==> config.mk <==
export PLATFORM = asap7
export DESIGN_NAME = spi_master_ctrl
export DESIGN_NICKNAME = d
export VERILOG_FILES = /design/src/rtl/spi_pkg.sv /design/src/rtl/spi_clkdiv.sv /design/src/rtl/spi_master_ctrl.sv
export SDC_FILE = /design/constraint.sdc
export NUM_CORES = 1
export LEC_CHECK = 0
export ABC_AREA = 1
export ABC_CLOCK_PERIOD_IN_PS = 680
export BUFFER_PORTS_ARGS = -buffer_cell BUFx2_ASAP7_75t_R
export CORE_MARGIN = 0.75
export CORE_UTILIZATION = 60
export CORNER = BC
export CTS_BUF_LIST = BUFx8_ASAP7_75t_R
export CTS_CLUSTER_DIAMETER = 10
export CTS_CLUSTER_SIZE = 28
export DETAILED_ROUTE_END_ITERATION = 8
export HOLD_SLACK_MARGIN = 15.0
export PLACE_DENSITY_LB_ADDON = 0.2
export SYNTH_ARGS = -nofsm -noshare
export SYNTH_HDL_FRONTEND = slang
export SYNTH_HIERARCHICAL = 1
export SYNTH_MINIMUM_KEEP_SIZE = 0
export SYNTH_SLANG_ARGS = --single-unit
==> constraint.sdc <==
# times in ps, capacitances in fF
create_clock -name MHZ48 -period 680 [get_ports MHZ48]
set_input_delay 68 -clock MHZ48 [delete_from_list [all_inputs] [get_ports MHZ48]]
set_output_delay 68 -clock MHZ48 [all_outputs]
set_load 10 [all_outputs]
==> src/rtl/spi_pkg.sv <==
// Shared definitions for the byte-oriented SPI master: register offsets,
// CTRL/STATUS bit positions, FSM encoding and bit-order helper.
package spi_pkg;

  // Register offsets within the four-byte window
  localparam logic [1:0] AddrData = 2'd0;
  localparam logic [1:0] AddrCtrl = 2'd1;
  localparam logic [1:0] AddrCs   = 2'd2;
  localparam logic [1:0] AddrDiv  = 2'd3;

  // CTRL read/write bits
  localparam int unsigned CtrlCpol     = 0;
  localparam int unsigned CtrlCpha     = 1;
  localparam int unsigned CtrlIrqEn    = 2;
  localparam int unsigned CtrlLsbFirst = 3;

  // CTRL read-only status bits
  localparam int unsigned StatOvr  = 5;
  localparam int unsigned StatDone = 6;
  localparam int unsigned StatBusy = 7;

  typedef enum logic [2:0] {
    StIdle,
    StLoad,
    StLead,
    StTrail,
    StFin
  } spi_state_e;

  // Position within the byte of the k-th bit on the wire
  function automatic logic [2:0] bit_idx(input logic [2:0] k, input logic lsb_first);
    return lsb_first ? k : (3'd7 - k);
  endfunction

endpackage

==> src/rtl/spi_clkdiv.sv <==
// Half-period tick generator: reloads from i_div while disabled and after
// each tick, so every enabled half-period lasts i_div+1 clock cycles.
module spi_clkdiv #(
  parameter int unsigned DIV_W = 8
) (
  input  logic             i_clk,
  input  logic             i_rst,
  input  logic             i_en,
  input  logic [DIV_W-1:0] i_div,
  output logic             o_tick
);

  logic [DIV_W-1:0] r_cnt;

  assign o_tick = i_en && (r_cnt == '0);

  // Down-counter with reload on disable or terminal count
  always_ff @(posedge i_clk or posedge i_rst) begin
    if (i_rst) begin
      r_cnt <= '0;
    end else if (!i_en || o_tick) begin
      r_cnt <= i_div;
    end else begin
      r_cnt <= r_cnt - 1'b1;
    end
  end

endmodule

==> src/rtl/spi_master_ctrl.sv <==
// Byte-oriented SPI master: CPU register file, transfer FSM and shifter.
// A DATA write while idle runs one 8-bit transfer in hardware.
module spi_master_ctrl
  import spi_pkg::*;
#(
  parameter int unsigned NCS   = 4,
  parameter int unsigned DIV_W = 8
) (
  input  logic           MHZ48,
  input  logic           RES,
  input  logic [1:0]     ADDR,
  input  logic           WE,
  input  logic           RE,
  input  logic [7:0]     DIN,
  output logic [7:0]     DOUT,
  output logic           SCLK,
  output logic           MOSI,
  input  logic           MISO,
  output logic [NCS-1:0] nCS,
  output logic           BUSY,
  output logic           IRQ
);

  spi_state_e r_state;

  // CPU-visible registers
  logic [3:0]       r_ctrl;
  logic [NCS-1:0]   r_cs;
  logic [DIV_W-1:0] r_div;
  logic [7:0]       r_tx;
  logic [7:0]       r_rx;
  logic [7:0]       r_dout;
  logic             r_done;
  logic             r_ovr;

  // Transfer state and working copies taken at LOAD
  logic             r_busy;
  logic             r_sclk;
  logic             r_mosi;
  logic [2:0]       r_bit;
  logic             r_cpha_l;
  logic             r_lsb_l;
  logic [DIV_W-1:0] r_div_l;
  logic [7:0]       r_rxsh;

  logic             w_wr_data;
  logic             w_rd_data;
  logic             w_start;
  logic             w_overrun;
  logic             w_en;
  logic             w_tick;
  logic [DIV_W-1:0] w_div_sel;
  logic [2:0]       w_idx;
  logic [2:0]       w_idx_next;
  logic [7:0]       w_cs_rd;
  logic [7:0]       w_div_rd;
  logic [7:0]       w_rd_mux;

  assign w_wr_data  = WE && (ADDR == AddrData);
  assign w_rd_data  = RE && (ADDR == AddrData);
  // Any non-idle state, FIN included, rejects a new DATA write
  assign w_start    = w_wr_data && (r_state == StIdle);
  assign w_overrun  = w_wr_data && (r_state != StIdle);
  assign w_en       = (r_state == StLead) || (r_state == StTrail);
  // The counter preloads during LOAD, before the working copy is valid
  assign w_div_sel  = (r_state == StLoad) ? r_div : r_div_l;
  assign w_idx      = bit_idx(r_bit, r_lsb_l);
  assign w_idx_next = bit_idx(r_bit + 3'd1, r_lsb_l);

  spi_clkdiv #(
    .DIV_W (DIV_W)
  ) u_clkdiv (
    .i_clk  (MHZ48),
    .i_rst  (RES),
    .i_en   (w_en),
    .i_div  (w_div_sel),
    .o_tick (w_tick)
  );

  // Read data multiplexer, unused register bits read as zero
  always_comb begin
    w_cs_rd             = '0;
    w_cs_rd[NCS-1:0]    = r_cs;
    w_div_rd            = '0;
    w_div_rd[DIV_W-1:0] = r_div;
    w_rd_mux            = '0;
    case (ADDR)
      AddrData: w_rd_mux = r_rx;
      AddrCtrl: w_rd_mux = {r_busy, r_done, r_ovr, 1'b0, r_ctrl};
      AddrCs:   w_rd_mux = w_cs_rd;
      AddrDiv:  w_rd_mux = w_div_rd;
      default:  w_rd_mux = '0;
    endcase
  end

  // CPU register writes and registered read data
  always_ff @(posedge MHZ48 or posedge RES) begin
    if (RES) begin
      r_ctrl <= '0;
      r_cs   <= '1;
      r_div  <= '0;
      r_tx   <= '0;
      r_dout <= '0;
    end else begin
      if (WE) begin
        case (ADDR)
          AddrData: if (w_start) r_tx <= DIN;
          AddrCtrl: r_ctrl <= DIN[3:0];
          AddrCs:   r_cs   <= DIN[NCS-1:0];
          AddrDiv:  r_div  <= DIN[DIV_W-1:0];
          default:  ;
        endcase
      end
      if (RE) begin
        r_dout <= w_rd_mux;
      end
    end
  end

  // Transfer FSM, shifter and DONE/OVR status flags
  always_ff @(posedge MHZ48 or posedge RES) begin
    if (RES) begin
      r_state  <= StIdle;
      r_busy   <= 1'b0;
      r_sclk   <= 1'b0;
      r_mosi   <= 1'b1;
      r_bit    <= '0;
      r_cpha_l <= 1'b0;
      r_lsb_l  <= 1'b0;
      r_div_l  <= '0;
      r_rxsh   <= '0;
      r_rx     <= '0;
      r_done   <= 1'b0;
      r_ovr    <= 1'b0;
    end else begin
      // A completion landing in the same cycle as a DATA read keeps DONE set
      if (w_rd_data) begin
        r_ovr <= 1'b0;
        if (r_state != StFin) r_done <= 1'b0;
      end
      if (w_overrun) r_ovr <= 1'b1;

      unique case (r_state)
        StIdle: begin
          r_sclk <= r_ctrl[CtrlCpol];
          if (w_start) begin
            r_state <= StLoad;
            r_busy  <= 1'b1;
          end
        end
        StLoad: begin
          // SCLK level set here doubles as the latched CPOL for this byte
          r_sclk   <= r_ctrl[CtrlCpol];
          r_cpha_l <= r_ctrl[CtrlCpha];
          r_lsb_l  <= r_ctrl[CtrlLsbFirst];
          r_div_l  <= r_div;
          r_bit    <= '0;
          if (!r_ctrl[CtrlCpha]) begin
            r_mosi <= r_tx[bit_idx(3'd0, r_ctrl[CtrlLsbFirst])];
          end
          r_state <= StLead;
        end
        StLead: begin
          if (w_tick) begin
            r_sclk <= ~r_sclk;
            if (r_cpha_l) r_mosi <= r_tx[w_idx];
            else          r_rxsh[w_idx] <= MISO;
            r_state <= StTrail;
          end
        end
        StTrail: begin
          if (w_tick) begin
            r_sclk <= ~r_sclk;
            if (r_cpha_l)            r_rxsh[w_idx] <= MISO;
            else if (r_bit != 3'd7)  r_mosi <= r_tx[w_idx_next];
            if (r_bit == 3'd7) begin
              r_state <= StFin;
              r_busy  <= 1'b0;
              r_done  <= 1'b1;
            end else begin
              r_bit   <= r_bit + 3'd1;
              r_state <= StLead;
            end
          end
        end
        StFin: begin
          r_sclk  <= r_ctrl[CtrlCpol];
          r_rx    <= r_rxsh;
          r_state <= StIdle;
        end
        default: r_state <= StIdle;
      endcase
    end
  end

  assign DOUT = r_dout;
  assign SCLK = r_sclk;
  assign MOSI = r_mosi;
  assign nCS  = r_cs;
  assign BUSY = r_busy;
  assign IRQ  = r_done & r_ctrl[CtrlIrqEn];

endmodule
==> asap7_excerpts/config.mk <==
# From asap7/config.mk (excerpt)
# A value set with ?= is a default, which the design's own settings replace.
export DONT_USE_CELLS          = *x1p*_ASAP7* *xp*_ASAP7*
export DONT_USE_CELLS          += SDF* ICG*
export PLACE_DENSITY ?= 0.60
export MIN_ROUTING_LAYER       ?= M2
export MIN_CLK_ROUTING_LAYER   ?= M4
export MAX_ROUTING_LAYER       ?= M7
==> asap7_excerpts/tech.lef <==
# From asap7/lef/asap7_tech_1x_201209.lef (excerpt)
LAYER M1
  TYPE ROUTING ;
  DIRECTION VERTICAL ;
  PITCH 0.036 ;
  WIDTH 0.018 ;
END M1
LAYER M2
  TYPE ROUTING ;
  DIRECTION HORIZONTAL ;
  WIDTH 0.018 ;
  PITCH 0.045 0.036 ;
END M2
LAYER M3
  TYPE ROUTING ;
  DIRECTION VERTICAL ;
  PITCH 0.036 ;
  WIDTH 0.018 ;
END M3
LAYER M4
  TYPE ROUTING ;
  DIRECTION HORIZONTAL ;
  PITCH 0.048 ;
  WIDTH 0.024 ;
END M4
LAYER M5
  TYPE ROUTING ;
  DIRECTION VERTICAL ;
  PITCH 0.048 ;
  WIDTH 0.024 ;
END M5
LAYER M6
  TYPE ROUTING ;
  DIRECTION HORIZONTAL ;
  PITCH 0.064 ;
  WIDTH 0.032 ;
END M6
LAYER M7
  TYPE ROUTING ;
  DIRECTION VERTICAL ;
  PITCH 0.064 ;
  WIDTH 0.032 ;
  TYPE ROUTING ;
  DIRECTION VERTICAL ;
END M7
# From asap7/lef/asap7sc7p5t_28_R_1x_220121a.lef (excerpt)
SITE asap7sc7p5t
  CLASS CORE ;
  SIZE 0.054 BY 0.270 ;
END asap7sc7p5t
==> asap7_excerpts/setRC.tcl <==
# From asap7/setRC.tcl (excerpt)
# kohm/um and fF/um, for estimates until the routed wires are extracted.
set_layer_rc -layer M2 -resistance 4.62311E-02 -capacitance 1.84542E-01
set_layer_rc -layer M3 -resistance 3.63251E-02 -capacitance 1.53955E-01
set_layer_rc -layer M4 -resistance 2.03083E-02 -capacitance 1.89434E-01
set_layer_rc -layer M5 -resistance 1.93005E-02 -capacitance 1.71593E-01
set_layer_rc -layer M6 -resistance 1.18619E-02 -capacitance 1.76146E-01
set_layer_rc -layer M7 -resistance 1.25311E-02 -capacitance 1.47030E-01
set_wire_rc -signal -resistance 3.23151E-02 -capacitance 1.73323E-01
set_wire_rc -clock -resistance 5.13971E-02 -capacitance 1.44549E-01
==> asap7_excerpts/cells.lib <==
/* An excerpt, not the whole library; the values are those that the flow read. Cells: for some kinds
   of gate, the type with the most instances after synthesis of run 1. Some cells of the worst setup
   path after synthesis of run 1 are included. Some of that path's arcs have their delay table, with
   only the index points near the path's slews and loads. Where several tables fit an arc's edges,
   the slowest sets its delay; tables that set no delay on this path are left out. All files have
   the units and conditions of the first. Everything else is left out. */
/* asap7/lib/NLDM/asap7sc7p5t_AO_RVT_FF_nldm_211120.lib.gz */
library (asap7sc7p5t_AO_RVT_FF_nldm_211120) {
  delay_model : table_lookup;
  capacitive_load_unit (1,ff);
  leakage_power_unit : "1pW";
  time_unit : "1ps";
  voltage_unit : "1V";
  nom_temperature : 0;
  nom_voltage : 0.77;
  operating_conditions (PVT_0P77V_0C) {
    process : 1;
    temperature : 0;
    voltage : 0.77;
  }
  lu_table_template (delay_template_7x7_x1) {
    variable_1 : input_net_transition;
    variable_2 : total_output_net_capacitance;
  }
  cell (AO21x1_ASAP7_75t_R) {
    area : 0.08748;
    leakage_power () {
      value : 82.0151;
    }
    pin (Y) {
      direction : output;
      function : "(A1 * A2) + (B)";
      max_capacitance : 46.08;
    }
    pin (A1) {
      direction : input;
      capacitance : 0.620008;
    }
    pin (A2) {
      direction : input;
      capacitance : 0.634173;
    }
    pin (B) {
      direction : input;
      capacitance : 0.634463;
    }
  }
  cell (AOI21x1_ASAP7_75t_R) {
    area : 0.11664;
    pin (Y) {
      direction : output;
      function : "(!A1 * !B) + (!A2 * !B)";
      max_capacitance : 23.04;
      timing () {
        related_pin : "B";
        timing_sense : negative_unate;
        timing_type : combinational;
        when : "(A1 * !A2)";
        cell_rise (delay_template_7x7_x1) {
          index_1 ("20, 40, 80");
          index_2 ("0.36, 0.72, 1.44");
          values ( \
            "10.1169, 11.4443, 13.8547", \
            "12.9424, 14.6526, 17.8209", \
            "16.785, 19.029, 23.0274" \
          );
        }
      }
    }
    pin (A1) {
      direction : input;
      capacitance : 1.23979;
    }
    pin (A2) {
      direction : input;
      capacitance : 1.08977;
    }
    pin (B) {
      direction : input;
      capacitance : 1.24162;
    }
  }
}
/* asap7/lib/NLDM/asap7sc7p5t_INVBUF_RVT_FF_nldm_220122.lib.gz */
library (asap7sc7p5t_INVBUF_RVT_FF_nldm_211120) {
  lu_table_template (delay_template_7x7_x1) {
    variable_1 : input_net_transition;
    variable_2 : total_output_net_capacitance;
  }
  cell (INVx1_ASAP7_75t_R) {
    area : 0.04374;
    leakage_power () {
      value : 32.6162;
    }
    pin (Y) {
      direction : output;
      function : "!A";
      max_capacitance : 46.08;
    }
    pin (A) {
      direction : input;
      capacitance : 0.683716;
    }
  }
  cell (INVx4_ASAP7_75t_R) {
    area : 0.08748;
    pin (Y) {
      direction : output;
      function : "!A";
      max_capacitance : 184.32;
      timing () {
        related_pin : "A";
        timing_sense : negative_unate;
        timing_type : combinational;
        cell_rise (delay_template_7x7_x1) {
          index_1 ("20, 40, 80");
          index_2 ("2.88, 5.76");
          values ( \
            "8.36715, 11.3592", \
            "11.0882, 15.041", \
            "14.8616, 20.26" \
          );
        }
      }
    }
    pin (A) {
      direction : input;
      capacitance : 2.5933;
    }
  }
}
/* asap7/lib/NLDM/asap7sc7p5t_OA_RVT_FF_nldm_211120.lib.gz */
library (asap7sc7p5t_OA_RVT_FF_nldm_211120) {
  lu_table_template (delay_template_7x7_x1) {
    variable_1 : input_net_transition;
    variable_2 : total_output_net_capacitance;
  }
  cell (OAI21x1_ASAP7_75t_R) {
    area : 0.11664;
    pin (Y) {
      direction : output;
      function : "(!A1 * !A2) + (!B)";
      max_capacitance : 46.08;
      timing () {
        related_pin : "B";
        timing_sense : negative_unate;
        timing_type : combinational;
        when : "(!A1 * A2)";
        cell_fall (delay_template_7x7_x1) {
          index_1 ("20, 40");
          index_2 ("0.72, 1.44");
          values ( \
            "9.66994, 11.7389", \
            "12.1052, 14.8063" \
          );
        }
      }
    }
    pin (A1) {
      direction : input;
      capacitance : 1.23921;
    }
    pin (A2) {
      direction : input;
      capacitance : 1.07892;
    }
    pin (B) {
      direction : input;
      capacitance : 1.37889;
    }
  }
}
/* asap7/lib/NLDM/asap7sc7p5t_SIMPLE_RVT_FF_nldm_211120.lib.gz */
library (asap7sc7p5t_SIMPLE_RVT_FF_nldm_250407) {
  lu_table_template (delay_template_7x7) {
    variable_1 : input_net_transition;
    variable_2 : total_output_net_capacitance;
  }
  cell (AND3x1_ASAP7_75t_R) {
    area : 0.08748;
    pin (Y) {
      direction : output;
      function : "(A * B * C)";
      max_capacitance : 46.08;
      timing () {
        related_pin : "C";
        timing_sense : positive_unate;
        timing_type : combinational;
        cell_rise (delay_template_7x7) {
          index_1 ("10, 20");
          index_2 ("1.44, 2.88");
          values ( \
            "20.4043, 24.8589", \
            "21.6116, 26.0782" \
          );
        }
      }
    }
    pin (A) {
      direction : input;
      capacitance : 0.653322;
    }
    pin (B) {
      direction : input;
      capacitance : 0.612447;
    }
    pin (C) {
      direction : input;
      capacitance : 0.645417;
    }
  }
  cell (NAND2x1_ASAP7_75t_R) {
    area : 0.08748;
    cell_leakage_power : 73.0228;
    leakage_power () {
      value : 73.0228;
    }
    pin (Y) {
      direction : output;
      function : "(!A) + (!B)";
      max_capacitance : 46.08;
    }
    pin (A) {
      direction : input;
      capacitance : 1.07898;
    }
    pin (B) {
      direction : input;
      capacitance : 1.08055;
    }
  }
  cell (NAND2x2_ASAP7_75t_R) {
    area : 0.1458;
    pin (Y) {
      direction : output;
      function : "(!A) + (!B)";
      max_capacitance : 92.16;
      timing () {
        related_pin : "B";
        timing_sense : negative_unate;
        timing_type : combinational;
        cell_fall (delay_template_7x7) {
          index_1 ("10, 20");
          index_2 ("2.88, 5.76");
          values ( \
            "8.18775, 11.2237", \
            "10.1078, 13.9841" \
          );
        }
      }
    }
    pin (A) {
      direction : input;
      capacitance : 2.09909;
    }
    pin (B) {
      direction : input;
      capacitance : 2.22176;
    }
  }
  cell (NOR2x1_ASAP7_75t_R) {
    area : 0.08748;
    cell_leakage_power : 45.8729;
    leakage_power () {
      value : 45.8729;
    }
    pin (Y) {
      direction : output;
      function : "(!A * !B)";
      max_capacitance : 46.08;
    }
    pin (A) {
      direction : input;
      capacitance : 1.08944;
    }
    pin (B) {
      direction : input;
      capacitance : 1.10419;
    }
  }
}
/* asap7/lib/NLDM/asap7sc7p5t_SEQ_RVT_FF_nldm_220123.lib */
library (asap7sc7p5t_SEQ_RVT_FF_nldm_220123) {
  lu_table_template (delay_template_7x7) {
    variable_1 : input_net_transition;
    variable_2 : total_output_net_capacitance;
  }
  cell (DFFASRHQNx1_ASAP7_75t_R) {
    area : 0.37908;
    leakage_power () {
      value : 190.671;
    }
    pin (QN) {
      direction : output;
      function : "IQN";
      max_capacitance : 46.08;
      timing () {
        related_pin : "CLK";
        timing_sense : non_unate;
        timing_type : rising_edge;
        cell_fall (delay_template_7x7) {
          index_1 ("5, 10");
          index_2 ("1.44, 2.88, 5.76");
          values ( \
            "40.4407, 46.7566, 56.3899", \
            "41.9779, 48.2945, 57.9249" \
          );
        }
      }
    }
    pin (CLK) {
      direction : input;
      capacitance : 0.503152;
    }
    pin (D) {
      direction : input;
      capacitance : 0.623429;
    }
    pin (RESETN) {
      direction : input;
      capacitance : 0.802909;
    }
    pin (SETN) {
      direction : input;
      capacitance : 1.16446;
    }
    ff (IQN,IQNN) {
      clear : "!SETN";
      clocked_on : "CLK";
      next_state : "!D";
      preset : "!RESETN";
    }
  }
}
Use of the excerpt's cells after synthesis of run 1
- instances and area (cell type ; number ; area of all instances (um^2)):
    INVx1 ; 84 ; 3.674
    DFFASRHQNx1 ; 77 ; 29.189
    AO21x1 ; 56 ; 4.899
    NOR2x1 ; 55 ; 4.811
    NAND2x1 ; 44 ; 3.849
    OAI21x1 ; 34 ; 3.966
    AND3x1 ; 23 ; 2.012
    AOI21x1 ; 13 ; 1.516
    NAND2x2 ; 8 ; 1.166
    INVx4 ; 1 ; 0.087
    types not in the excerpt (18) ; 74 ; 8.165
    all cells ; 469 ; 63.336

Worst setup path after synthesis of run 1, arc by arc
OpenSTA, ideal clock, no wires.
- path kind: register -> register
- launch clock arrival: 0.0 ps
- arc by arc (cell type ; timing arc ; edge in and out ; input slew (ps) ; fanout ; output load (fF) ; arc delay (ps)):
    DFFASRHQNx1 ; CLK->QN ; rise->fall ; 0.0 ; 4 ; 5.08 ; 52.6
    INVx4 ; A->Y ; fall->rise ; 37.3 ; 2 ; 2.84 ; 10.7
    NAND2x2 ; B->Y ; rise->fall ; 12.7 ; 3 ; 5.60 ; 11.8
    INVx6 ; A->Y ; fall->rise ; 20.2 ; 4 ; 4.51 ; 8.8
    BUFx2 ; A->Y ; rise->rise ; 10.4 ; 5 ; 5.42 ; 20.4
    AND3x1 ; C->Y ; rise->rise ; 19.0 ; 4 ; 2.53 ; 24.9
    INVx1 ; A->Y ; rise->fall ; 19.5 ; 2 ; 3.15 ; 14.9
    NAND2x1 ; A->Y ; fall->rise ; 19.3 ; 4 ; 4.47 ; 22.8
    OAI21x1 ; B->Y ; rise->fall ; 33.0 ; 1 ; 1.09 ; 12.5
    NOR2x1 ; A->Y ; fall->rise ; 15.2 ; 2 ; 2.51 ; 14.0
    AOI21x1 ; A2->Y ; rise->fall ; 19.7 ; 1 ; 1.24 ; 9.5
    AOI21x1 ; B->Y ; fall->rise ; 20.3 ; 1 ; 0.62 ; 11.1
- arrival time: 214.0 ps
- required time: 664.8 ps
- setup slack: 450.8 ps

==> results.cfg, run 1 <==
[placed_design]
portBuffers = 30
place_ws_ps = 454
gp_congestion = 0.566
hpwl_um = 852

[setup_path]
rr_endpoint = MOSI$_DFFE_PP1P_
reg2reg_from = u_clkdiv/r_cnt[0]$_DFF_PP0_
crit_top_cell = AOI21x1
cp-end-kind = flop
crit_buf_inv = 1
worstPathRequired_ps = 707
critical_path_class = flop to flop
slowest_delay_ps = 56
cp_max_fo = 5
reg2reg_depth = 10
crit_arrival_ps = 256
cp-start-kind = flop
cp_slowest_cell = DFFASRHQNx1
r2r_setup_slack_ps = 451
crit_path_cell_trace = NAND2x2 -> NOR2x2 -> AND3x1 -> INVx1 -> NAND2x1 -> OAI21x1 -> NOR2x1 -> NAND3x1 -> AOI21x1 -> AOI21x1
crit_family = simple AND/OR/NAND/NOR gates

[floorplanning]
die_w_um = 11.8
ios = 31
die-area_um2 = 139
fp.dieH_um = 11.8
rows = 37
start_util_pct = 61.8
core_um2 = 102

[global_routing]
grt_pass1_wl_um = 1830
overflow = 0
grt_max_degree = 70
grt_pass1_vias = 3810
grt_util_all_layers_pct = 10.5

[timing]
hold_slack_ps = 39.4
layout_setup_ws_ps = 451
hold_viol = 0
period_share_pct = 33.7
finalCriticalPeriod_ps = 229
final.setup_skew_ps = 2.62
setup_tns_ps = 0
max_freq_mhz = 4360
setup_viol = 0
tightest_slew_ps = 238
relSlewSlack_pct = 25.7
slew_viol_final = 0
rsz0062_at_grt = false

[yosys]
avgSynthCellArea_um2 = 0.135
synth_commonest_cells = INVx1 (84), DFFASRHQNx1 (77), AO21x1 (56), NOR2x1 (55), NAND2x1 (44)
synth_area_um2 = 63.3
synth_top_cell_area_share_pct = 46.1
synth_simple_gate_area_share_pct = 21.8
synth-adder-area-share_pct = 0
synth_seq_cells = 77
synthCells = 469
synth_area_leader_cell = DFFASRHQNx1
synth_comb_area_leader = simple AND/OR/NAND/NOR gates
ys_warn_count = 33
synth_xor_area_share_pct = 2.28
yosysMostFrequentCell = INVx1
yosys.cell_types.count = 28
yosys-top-cells-area = DFFASRHQNx1 (46%), AO21x1 (7.7%), NOR2x1 (7.6%), OAI21x1 (6.3%), NAND2x1 (6.1%)
synth_compound_area_share_pct = 21.2
synth_ff_type = DFFASRHQNx1
ys_seq_area_share_pct = 46.1
synthArstFlopShare_pct = 100

[finish]
syn2layout_area_growth_pct = 14.2
nets = 586
n_antenna_cell = 0
drive_above_1_share_pct = 17.5
n_fill_cell = 539
final_util_pct = 70.6

[worst_hold_path]
min_path_type = input pin to asynchronous set/reset pin

[routing]
ant_nets = 0
route.detailed.drc = 0
wl_m2_um = 397
drt_iter0_drc = 138
num_vias = 4230
wl_per_cell_um = 1.71
m4_length_um = 109
m3_length_um = 570
finalWirelength_um = 1110
drt_pass1_iterations = 4
via_per_inst = 6.51

[clock_network]
cts_tree = built
clock_latency_ps = 41
cts-root-buf = BUFx8
cts.clk_slew.worst_paths_ps = 12
cts_max_level = 3
clock-sinks = 77
cts_setup_buffers = 0
ctsHoldBuffers = 0
clock_tree.buffer_depth = 2
ctsResizeCount = 0
cts_made_buffers = 9

[power_and_ir_drop]
p_total_uw = 556
p_leak_nw = 35.1
peakVddDrop_mv = 3.28
power_density_nw_per_um2 = 7680

[status]
status = completed

[run]
drv_cap = 0
[stage by stage]
| step | instances | cell area (um^2) |
|---|---|---|
| final | 650 | 72.3 |
| after global routing | 650 | 72.3 |
| after CTS | 650 | 72.3 |
| after detailed placement | 634 | 69.9 |
| after global placement | 634 | 69.9 |
| after floorplan | 544 | 66.6 |
[layout by cell type (no fill, tap or decap)]
cell type / synthesis / final
AND2x2: 14 / 14
AND3x1: 23 / 23
AO21x1: 56 / 56
AO221x1: 2 / 2
AO22x1: 2 / 2
AOI21x1: 13 / 13
AOI22x1: 4 / 4
BUFx2: 12 / 30
BUFx8: 0 / 13
DFFASRHQNx1: 77 / 77
INVx1: 84 / 83
INVx2: 1 / 3
INVx3: 0 / 2
INVx4: 1 / 1
INVx5: 3 / 3
INVx6: 1 / 1
NAND2x1: 44 / 44
NAND2x2: 8 / 8
NAND3x1: 3 / 3
NOR2x1: 55 / 55
NOR2x2: 2 / 2
OA21x2: 13 / 13
OA22x2: 2 / 2
OAI21x1: 34 / 34
OAI22x1: 2 / 2
TIEHIx1: 2 / 77
XNOR2x2: 5 / 5
XOR2x2: 4 / 4
[layout make-up]
class                      count  area [um^2]  area share (%)
sequential                    77         29.2            40.3
clock inverter                 3        0.204           0.282
multi-input combinational    286         28.7            39.7
inverter                      90         4.26            5.88
timing repair buffer          30         2.19            3.02
clock buffer                  13         2.27            3.14
tie                           77         3.37            4.66
tap                           74         2.16            2.98
[where the power goes]
group	total [mW]	internal (mW)	switching (mW)
sequential	0.197	0.169	0.0279
combinational	0.209	0.0749	0.135
clock	0.150	0.0878	0.0618
total	0.556	0.332	0.224
[worst max path at each step]
stage | startpoint | end | slack, ps | cells past startpoint
floorplan | RES | MOSI$_DFFE_PP1P_ | 425 | 1
global placement | ADDR[0] | r_tx[4]$_DFFE_PP0P_ | 459 | 6
detailed placement | u_clkdiv/r_cnt[0]$_DFF_PP0_ | MOSI$_DFFE_PP1P_ | 454 | 10
CTS | u_clkdiv/r_cnt[0]$_DFF_PP0_ | MOSI$_DFFE_PP1P_ | 452 | 10
global route | u_clkdiv/r_cnt[0]$_DFF_PP0_ | MOSI$_DFFE_PP1P_ | 442 | 10
finish | u_clkdiv/r_cnt[0]$_DFF_PP0_ | MOSI$_DFFE_PP1P_ | 451 | 10
[kinds of logic after synthesis]
group | count (synthesis)
flip-flops | 77
XOR/XNOR | 9
AND/OR/NAND/NOR | 149
other | 2
AO/OA/AOI/OAI | 128
buffers and inverters | 104
[metal layers]
metal / global-route usage, % / share of wire [%] / vias up
M1: - / - / 1599
M2: 25.0 / 36 / 2357
M3: 21.1 / 51 / 242
M4: 2.72 / 9.8 / 32
M5: 2.76 / 2.8 / 0
M6: 0 / 0 / 0
M7: 0 / 0 / -
[state kept, by name, indices dropped and copies added (netlist names), 3 cells and up]
register and flops:
DOUT 8, nCS 4, r_bit 3, r_ctrl 4, r_div 8, r_div_l 8, r_rx 8, r_rxsh 8
r_state 3, r_tx 8, u_clkdiv/r_cnt 8
(Power assumes the default switching activity.)
==> run 2, diff against run 1 <==
--- a/config.mk
+++ b/config.mk
@@ -6,7 +6,7 @@
 export NUM_CORES = 1
 export LEC_CHECK = 0
 export ABC_AREA = 1
-export ABC_CLOCK_PERIOD_IN_PS = 680
+export ABC_CLOCK_PERIOD_IN_PS = 220
 export BUFFER_PORTS_ARGS = -buffer_cell BUFx2_ASAP7_75t_R
 export CORE_MARGIN = 0.75
 export CORE_UTILIZATION = 60
==> constraint.sdc (replaced) <==
# times in ps, capacitances in fF
create_clock -name MHZ48 -period 220 [get_ports MHZ48]
set_input_delay 22 -clock MHZ48 [delete_from_list [all_inputs] [get_ports MHZ48]]
set_output_delay 22 -clock MHZ48 [all_outputs]
set_load 10 [all_outputs]
==> run 2 against run 1 <==
First-iteration DRC count down 18%. Combinational power rose to 3.2 times the previous value. Highest routed layer unchanged. Final area up 1.9%. Routed wire length up 3.5%. Final cell count up 3.2%. Power rose to 3.0 times the previous value. Sequential power rose to 3.1 times the previous value.
==> results.cfg, run 2 (synthesized netlist as in run 1, its figures left out) <==
[global_routing]
grt_max_degree = 32
grt_util_all_layers_pct = 10.8
grt_pass1_wl_um = 1890
grt_pass1_vias = 4087
overflow = 0

[finish]
n_antenna_cell = 0
drive_above_1_share_pct = 20.6
syn2layout_area_growth_pct = 16.4
final_util_pct = 71.9
fin_cells = 671
final_common_cell = INVx1
nets = 608
final_cell_mix = INVx1 (83), DFFASRHQNx1 (77), TIEHIx1 (77)

[setup_path]
cp.depth = 9
reg2reg_depth = 9
crit_path_cell_trace = NAND2x2 -> NOR2x1 -> AND3x2 -> AND3x1 -> NAND2x1 -> NAND2x1 -> AND2x2 -> NOR2x1 -> AND2x2
cp-start-kind = flop
crit_buf_inv = 0
crit_arrival_ps = 238
cp_max_fo = 4
cp_slowest_cell = DFFASRHQNx1
worstPathRequired_ps = 247
r2r_setup_slack_ps = 9
crit_family = simple AND/OR/NAND/NOR gates
reg2reg_from = u_clkdiv/r_cnt[4]$_DFF_PP0_
critical_path_class = flop to flop
startpoint = u_clkdiv/r_cnt[4]$_DFF_PP0_
cp-end-kind = flop
slowest_delay_ps = 55

[clock_network]
cts.clk_slew.worst_paths_ps = 12
cts_tree = built
clock_latency_ps = 41
cts_max_level = 3
cts_made_buffers = 9
cts-root-buf = BUFx8
clock_tree.buffer_depth = 2
clock-sinks = 77
ctsResizeCount = 0

[run]
drv_cap = 0

[timing]
layout_setup_ws_ps = 8.56
rsz0062_at_grt = false
hold_viol = 0
finalCriticalPeriod_ps = 211
tightest_slew_ps = 115
slew_viol_final = 0
setup_viol = 0
max_freq_mhz = 4730
setup_tns_ps = 0
relSlewSlack_pct = 64.1
hold_slack_ps = 16.1
period_share_pct = 96.1
final.setup_skew_ps = 2.46

[routing]
wl_per_cell_um = 1.71
route.detailed.drc = 0
via_per_inst = 6.35
num_vias = 4261
ant_nets = 0
drt_iter0_drc = 113
drt_pass1_iterations = 3
finalWirelength_um = 1150

[placed_design]
hpwl_um = 870
gp_congestion = 0.568
dp_cells = 641
portBuffers = 30
place_ws_ps = 12.6

[worst_hold_path]
min_path_type = input pin to asynchronous set/reset pin

[floorplanning]
core_um2 = 102
rows = 37
start_util_pct = 61.8
die-area_um2 = 139
ios = 31
fp.dieH_um = 11.8
die_w_um = 11.8

[power_and_ir_drop]
peakVddDrop_mv = 10.3
p_leak_nw = 36.3
power_density_nw_per_um2 = 22700

[status]
status = completed
## run 2: changes by cell type in the layout (fill, tap and decap cells not counted)
cell / before / now
INVx4: 1 / 2
AND3x1: 23 / 22
AND3x2: 0 / 1
BUFx6f: 0 / 1
INVx2: 3 / 4
BUFx8: 13 / 10
BUFx2: 30 / 45
BUFx3: 0 / 6
## run 2: timing repair
| action | CTS | global route |
|---|---|---|
| endpoints found under the hold margin | 63 | 0 |
| setup buffers | 0 | 0 |
| hold buffers | 15 | 0 |
| endpoints found under the setup margin | 0 | 0 |
## run 2: per-layer routing
layer	track usage [%]	up-vias	share of wire (%)	wire (um)
M7	0	-	0	0
M1	-	1642	-	-
M5	2.91	0	2.8	32
M6	0	0	0	0
M3	22.4	218	52	598
M2	25.0	2373	35	406
M4	2.57	28	9.5	109
## run 2: cell type report
class | count | area, um^2
timing repair buffer | 52 | 3.95
fill | 506 | 28.8
tie | 77 | 3.37
clock buffer | 10 | 1.75
inverter | 90 | 4.27
multi-input combinational | 286 | 28.7
clock inverter | 5 | 0.335
sequential | 77 | 29.2
tap | 74 | 2.16
## run 2: final timing paths
path / to
max: r_bit[1]$_DFFE_PP0P_
min: r_div_l[7]$_DFF_PP0_
min in group MHZ48: r_rxsh[5]$_DFFE_PP0P_
min reg2reg: DOUT[6]$_DFFE_PP0P_
max in group asynchronous: r_rxsh[7]$_DFFE_PP0P_
max reg2reg: r_bit[1]$_DFFE_PP0P_
## run 2: worst reg2reg max path: cells and delay by family, from the launching register on
kind          cells  stage delay, ps
flops             1              55
simple gates      9             144
## run 2: power by group
group | leakage [nW] | total (mW) | internal [mW] | switching [mW]
combinational | 26.0 | 0.662 | 0.241 | 0.421
clock | 1.73 | 0.403 | 0.215 | 0.188
sequential | 8.57 | 0.610 | 0.521 | 0.0882
total | 36.3 | 1.67 | 0.977 | 0.697
## run 2: stage by stage
stage / cell area, um^2 / power, mW
global route: 73.7 / 1.73
finish: 73.7 / 1.67
CTS: 73.7 / 1.68
floorplan: 66.7 / 1.19
detailed placement: 70.6 / 1.27
global placement: 70.6 / 1.26
==> run 3, diff against run 2 <==
--- a/config.mk
+++ b/config.mk
@@ -6,7 +6,7 @@
 export NUM_CORES = 1
 export LEC_CHECK = 0
 export ABC_AREA = 1
-export ABC_CLOCK_PERIOD_IN_PS = 220
+export ABC_CLOCK_PERIOD_IN_PS = 250
 export BUFFER_PORTS_ARGS = -buffer_cell BUFx2_ASAP7_75t_R
 export CORE_MARGIN = 0.75
 export CORE_UTILIZATION = 60
==> constraint.sdc (replaced) <==
# times in ps, capacitances in fF
create_clock -name MHZ48 -period 250 [get_ports MHZ48]
set_input_delay 25 -clock MHZ48 [delete_from_list [all_inputs] [get_ports MHZ48]]
set_output_delay 25 -clock MHZ48 [all_outputs]
set_load 10 [all_outputs]
==> run 3 against run 2 <==
Count of clock-buffer cells in the layout stayed put. Final cell count shrank 0.89%. Hold slack improved by 0.60 ps. Sequential power shrank 12%. Via count is 0.26% lower. Routed wire length down 1.6%. Critical path type unchanged.
==> results.cfg, run 3 (synthesized netlist as in run 1, its figures left out) <==
[worst_hold_path]
hp-start = DIN[3]
hold_end = nCS[3]$_DFFE_PP1P_
min_path_type = input pin to flop
holdPathStages = 3

[timing]
final.setup_skew_ps = 2.34
slew_viol_final = 0
hold_viol = 0
period_share_pct = 91.7
max_freq_mhz = 4360
rsz0062_at_grt = false
setup_viol = 0
relSlewSlack_pct = 65.1
tightest_slew_ps = 112
setup_tns_ps = 0
finalCriticalPeriod_ps = 229

[finish]
syn2layout_area_growth_pct = 15.6
final_common_cell = INVx1
n_fill_cell = 533
drive_above_1_share_pct = 19.6
multiInputGateArea_um2 = 28.7
layout.area.seq_um2 = 29.2
final_cell_mix = INVx1 (83), DFFASRHQNx1 (77), TIEHIx1 (77)
n_antenna_cell = 0
nets = 601
fin_area_um2 = 73.2

[clock_network]
ctsResizeCount = 0
cts_setup_buffers = 0
clock_tree.buffer_depth = 2
cts.clk_slew.worst_paths_ps = 13
cts_max_level = 3
cts_made_buffers = 9
cts-root-buf = BUFx8
cts_tree = built
clock_latency_ps = 41
ctsHoldBuffers = 13
clock-sinks = 77

[setup_path]
worstPathRequired_ps = 277
r2r_setup_slack_ps = 21
rr_endpoint = MOSI$_DFFE_PP1P_
cp_max_fo = 8
crit_family = simple AND/OR/NAND/NOR gates
crit_arrival_ps = 256
crit_top_cell = AOI21x1
cp_slowest_cell = DFFASRHQNx1
crit_buf_inv = 2
reg2reg_from = r_state[2]$_DFFE_PP0P_
slowest_delay_ps = 59
crit_path_cell_trace = NAND2x2 -> INVx6 -> AND3x1 -> INVx1 -> NAND2x1 -> OAI21x1 -> NOR2x1 -> NAND3x1 -> AOI21x1 -> AOI21x1
cp-start-kind = flop
critical_path_class = flop to flop
reg2reg_depth = 10
cp-end-kind = flop

[floorplanning]
fp.dieH_um = 11.8
core_um2 = 102
die-area_um2 = 139
ios = 31
die_w_um = 11.8
start_util_pct = 61.8
rows = 37

[placed_design]
hpwl_um = 859
portBuffers = 30
gp_congestion = 0.566
place_area_um2 = 70.0

[global_routing]
overflow = 0
grt_max_degree = 39
grt_pass1_vias = 3838
grt_util_all_layers_pct = 10.6
grt_pass1_wl_um = 1850

[power_and_ir_drop]
power_density_nw_per_um2 = 20200
p_leak_nw = 35.6
peakVddDrop_mv = 8.51

[routing]
num_vias = 4250
route.detailed.drc = 0
drt_pass1_iterations = 3
drt_iter0_drc = 121
wl_per_cell_um = 1.70
ant_nets = 0
via_per_inst = 6.39
finalWirelength_um = 1130

[status]
status = completed

[run]
drv_cap = 0
## run 3: cell types whose count changed in the layout (fill, tap and decap cells not counted)
cell and delta:
AND3x2 -1, AND3x1 +1, BUFx2 -1, INVx5 +1, BUFx3 -6
## run 3: metal layers
layer	vias to the layer above	routed length, um	track usage, %
M7	-	0	0
M6	0	0	0
M5	0	24	2.79
M4	29	117	2.43
M3	261	592	21.7
M2	2331	395	25.0
M1	1629	-	-
## run 3: worst min-delay path, delay by kind of cell
| family | cells | cell delay (ps) |
|---|---|---|
| compound gates | 1 | 17 |
| buf+inv | 2 | 27 |
## run 3: cell type report
type / instances / share of cell area, %
Sequential cell: 77 / 39.9
Clock buffer: 10 / 2.39
Tie cell: 77 / 4.60
Tap cell: 74 / 2.95
Timing Repair Buffer: 45 / 4.58
Multi-Input combinational cell: 286 / 39.2
Clock inverter: 6 / 0.617
Inverter: 90 / 5.81
## run 3: worst max-delay path by stage
| stage | cells past startpoint | startpoint | slack, ps | to |
|---|---|---|---|---|
| 2_1_floorplan | 11 | r_state[1]$_DFFE_PP0P_ | 21 | MOSI$_DFFE_PP1P_ |
| 3_3_place_gp | 10 | u_clkdiv/r_cnt[0]$_DFF_PP0_ | 30 | MOSI$_DFFE_PP1P_ |
| 3_5_place_dp | 10 | u_clkdiv/r_cnt[0]$_DFF_PP0_ | 27 | MOSI$_DFFE_PP1P_ |
| 4_1_cts | 10 | u_clkdiv/r_cnt[0]$_DFF_PP0_ | 24 | MOSI$_DFFE_PP1P_ |
| 5_1_grt | 10 | r_state[2]$_DFFE_PP0P_ | 16 | MOSI$_DFFE_PP1P_ |
| 6_report | 10 | r_state[2]$_DFFE_PP0P_ | 21 | MOSI$_DFFE_PP1P_ |
## run 3: metrics by stage
stage	hold WS, ps	power [mW]	instances	utilization [%]	setup WS [ps]
after floorplan	22.3	1.05	544	-	20.8
after global placement	36.8	1.10	635	68.3	30.2
after detailed placement	37.5	1.11	635	68.3	26.7
after CTS	15.2	1.48	664	71.4	24.2
after global routing	15.0	1.52	665	71.5	15.9
final	16.7	1.48	665	71.5	20.8
## run 3: where the power goes
part | leakage (nW) | internal (mW) | switching (mW)
registers | 8.57 | 0.458 | 0.0763
clock network | 1.83 | 0.192 | 0.176
logic | 25.2 | 0.208 | 0.366
total | 35.6 | 0.859 | 0.618
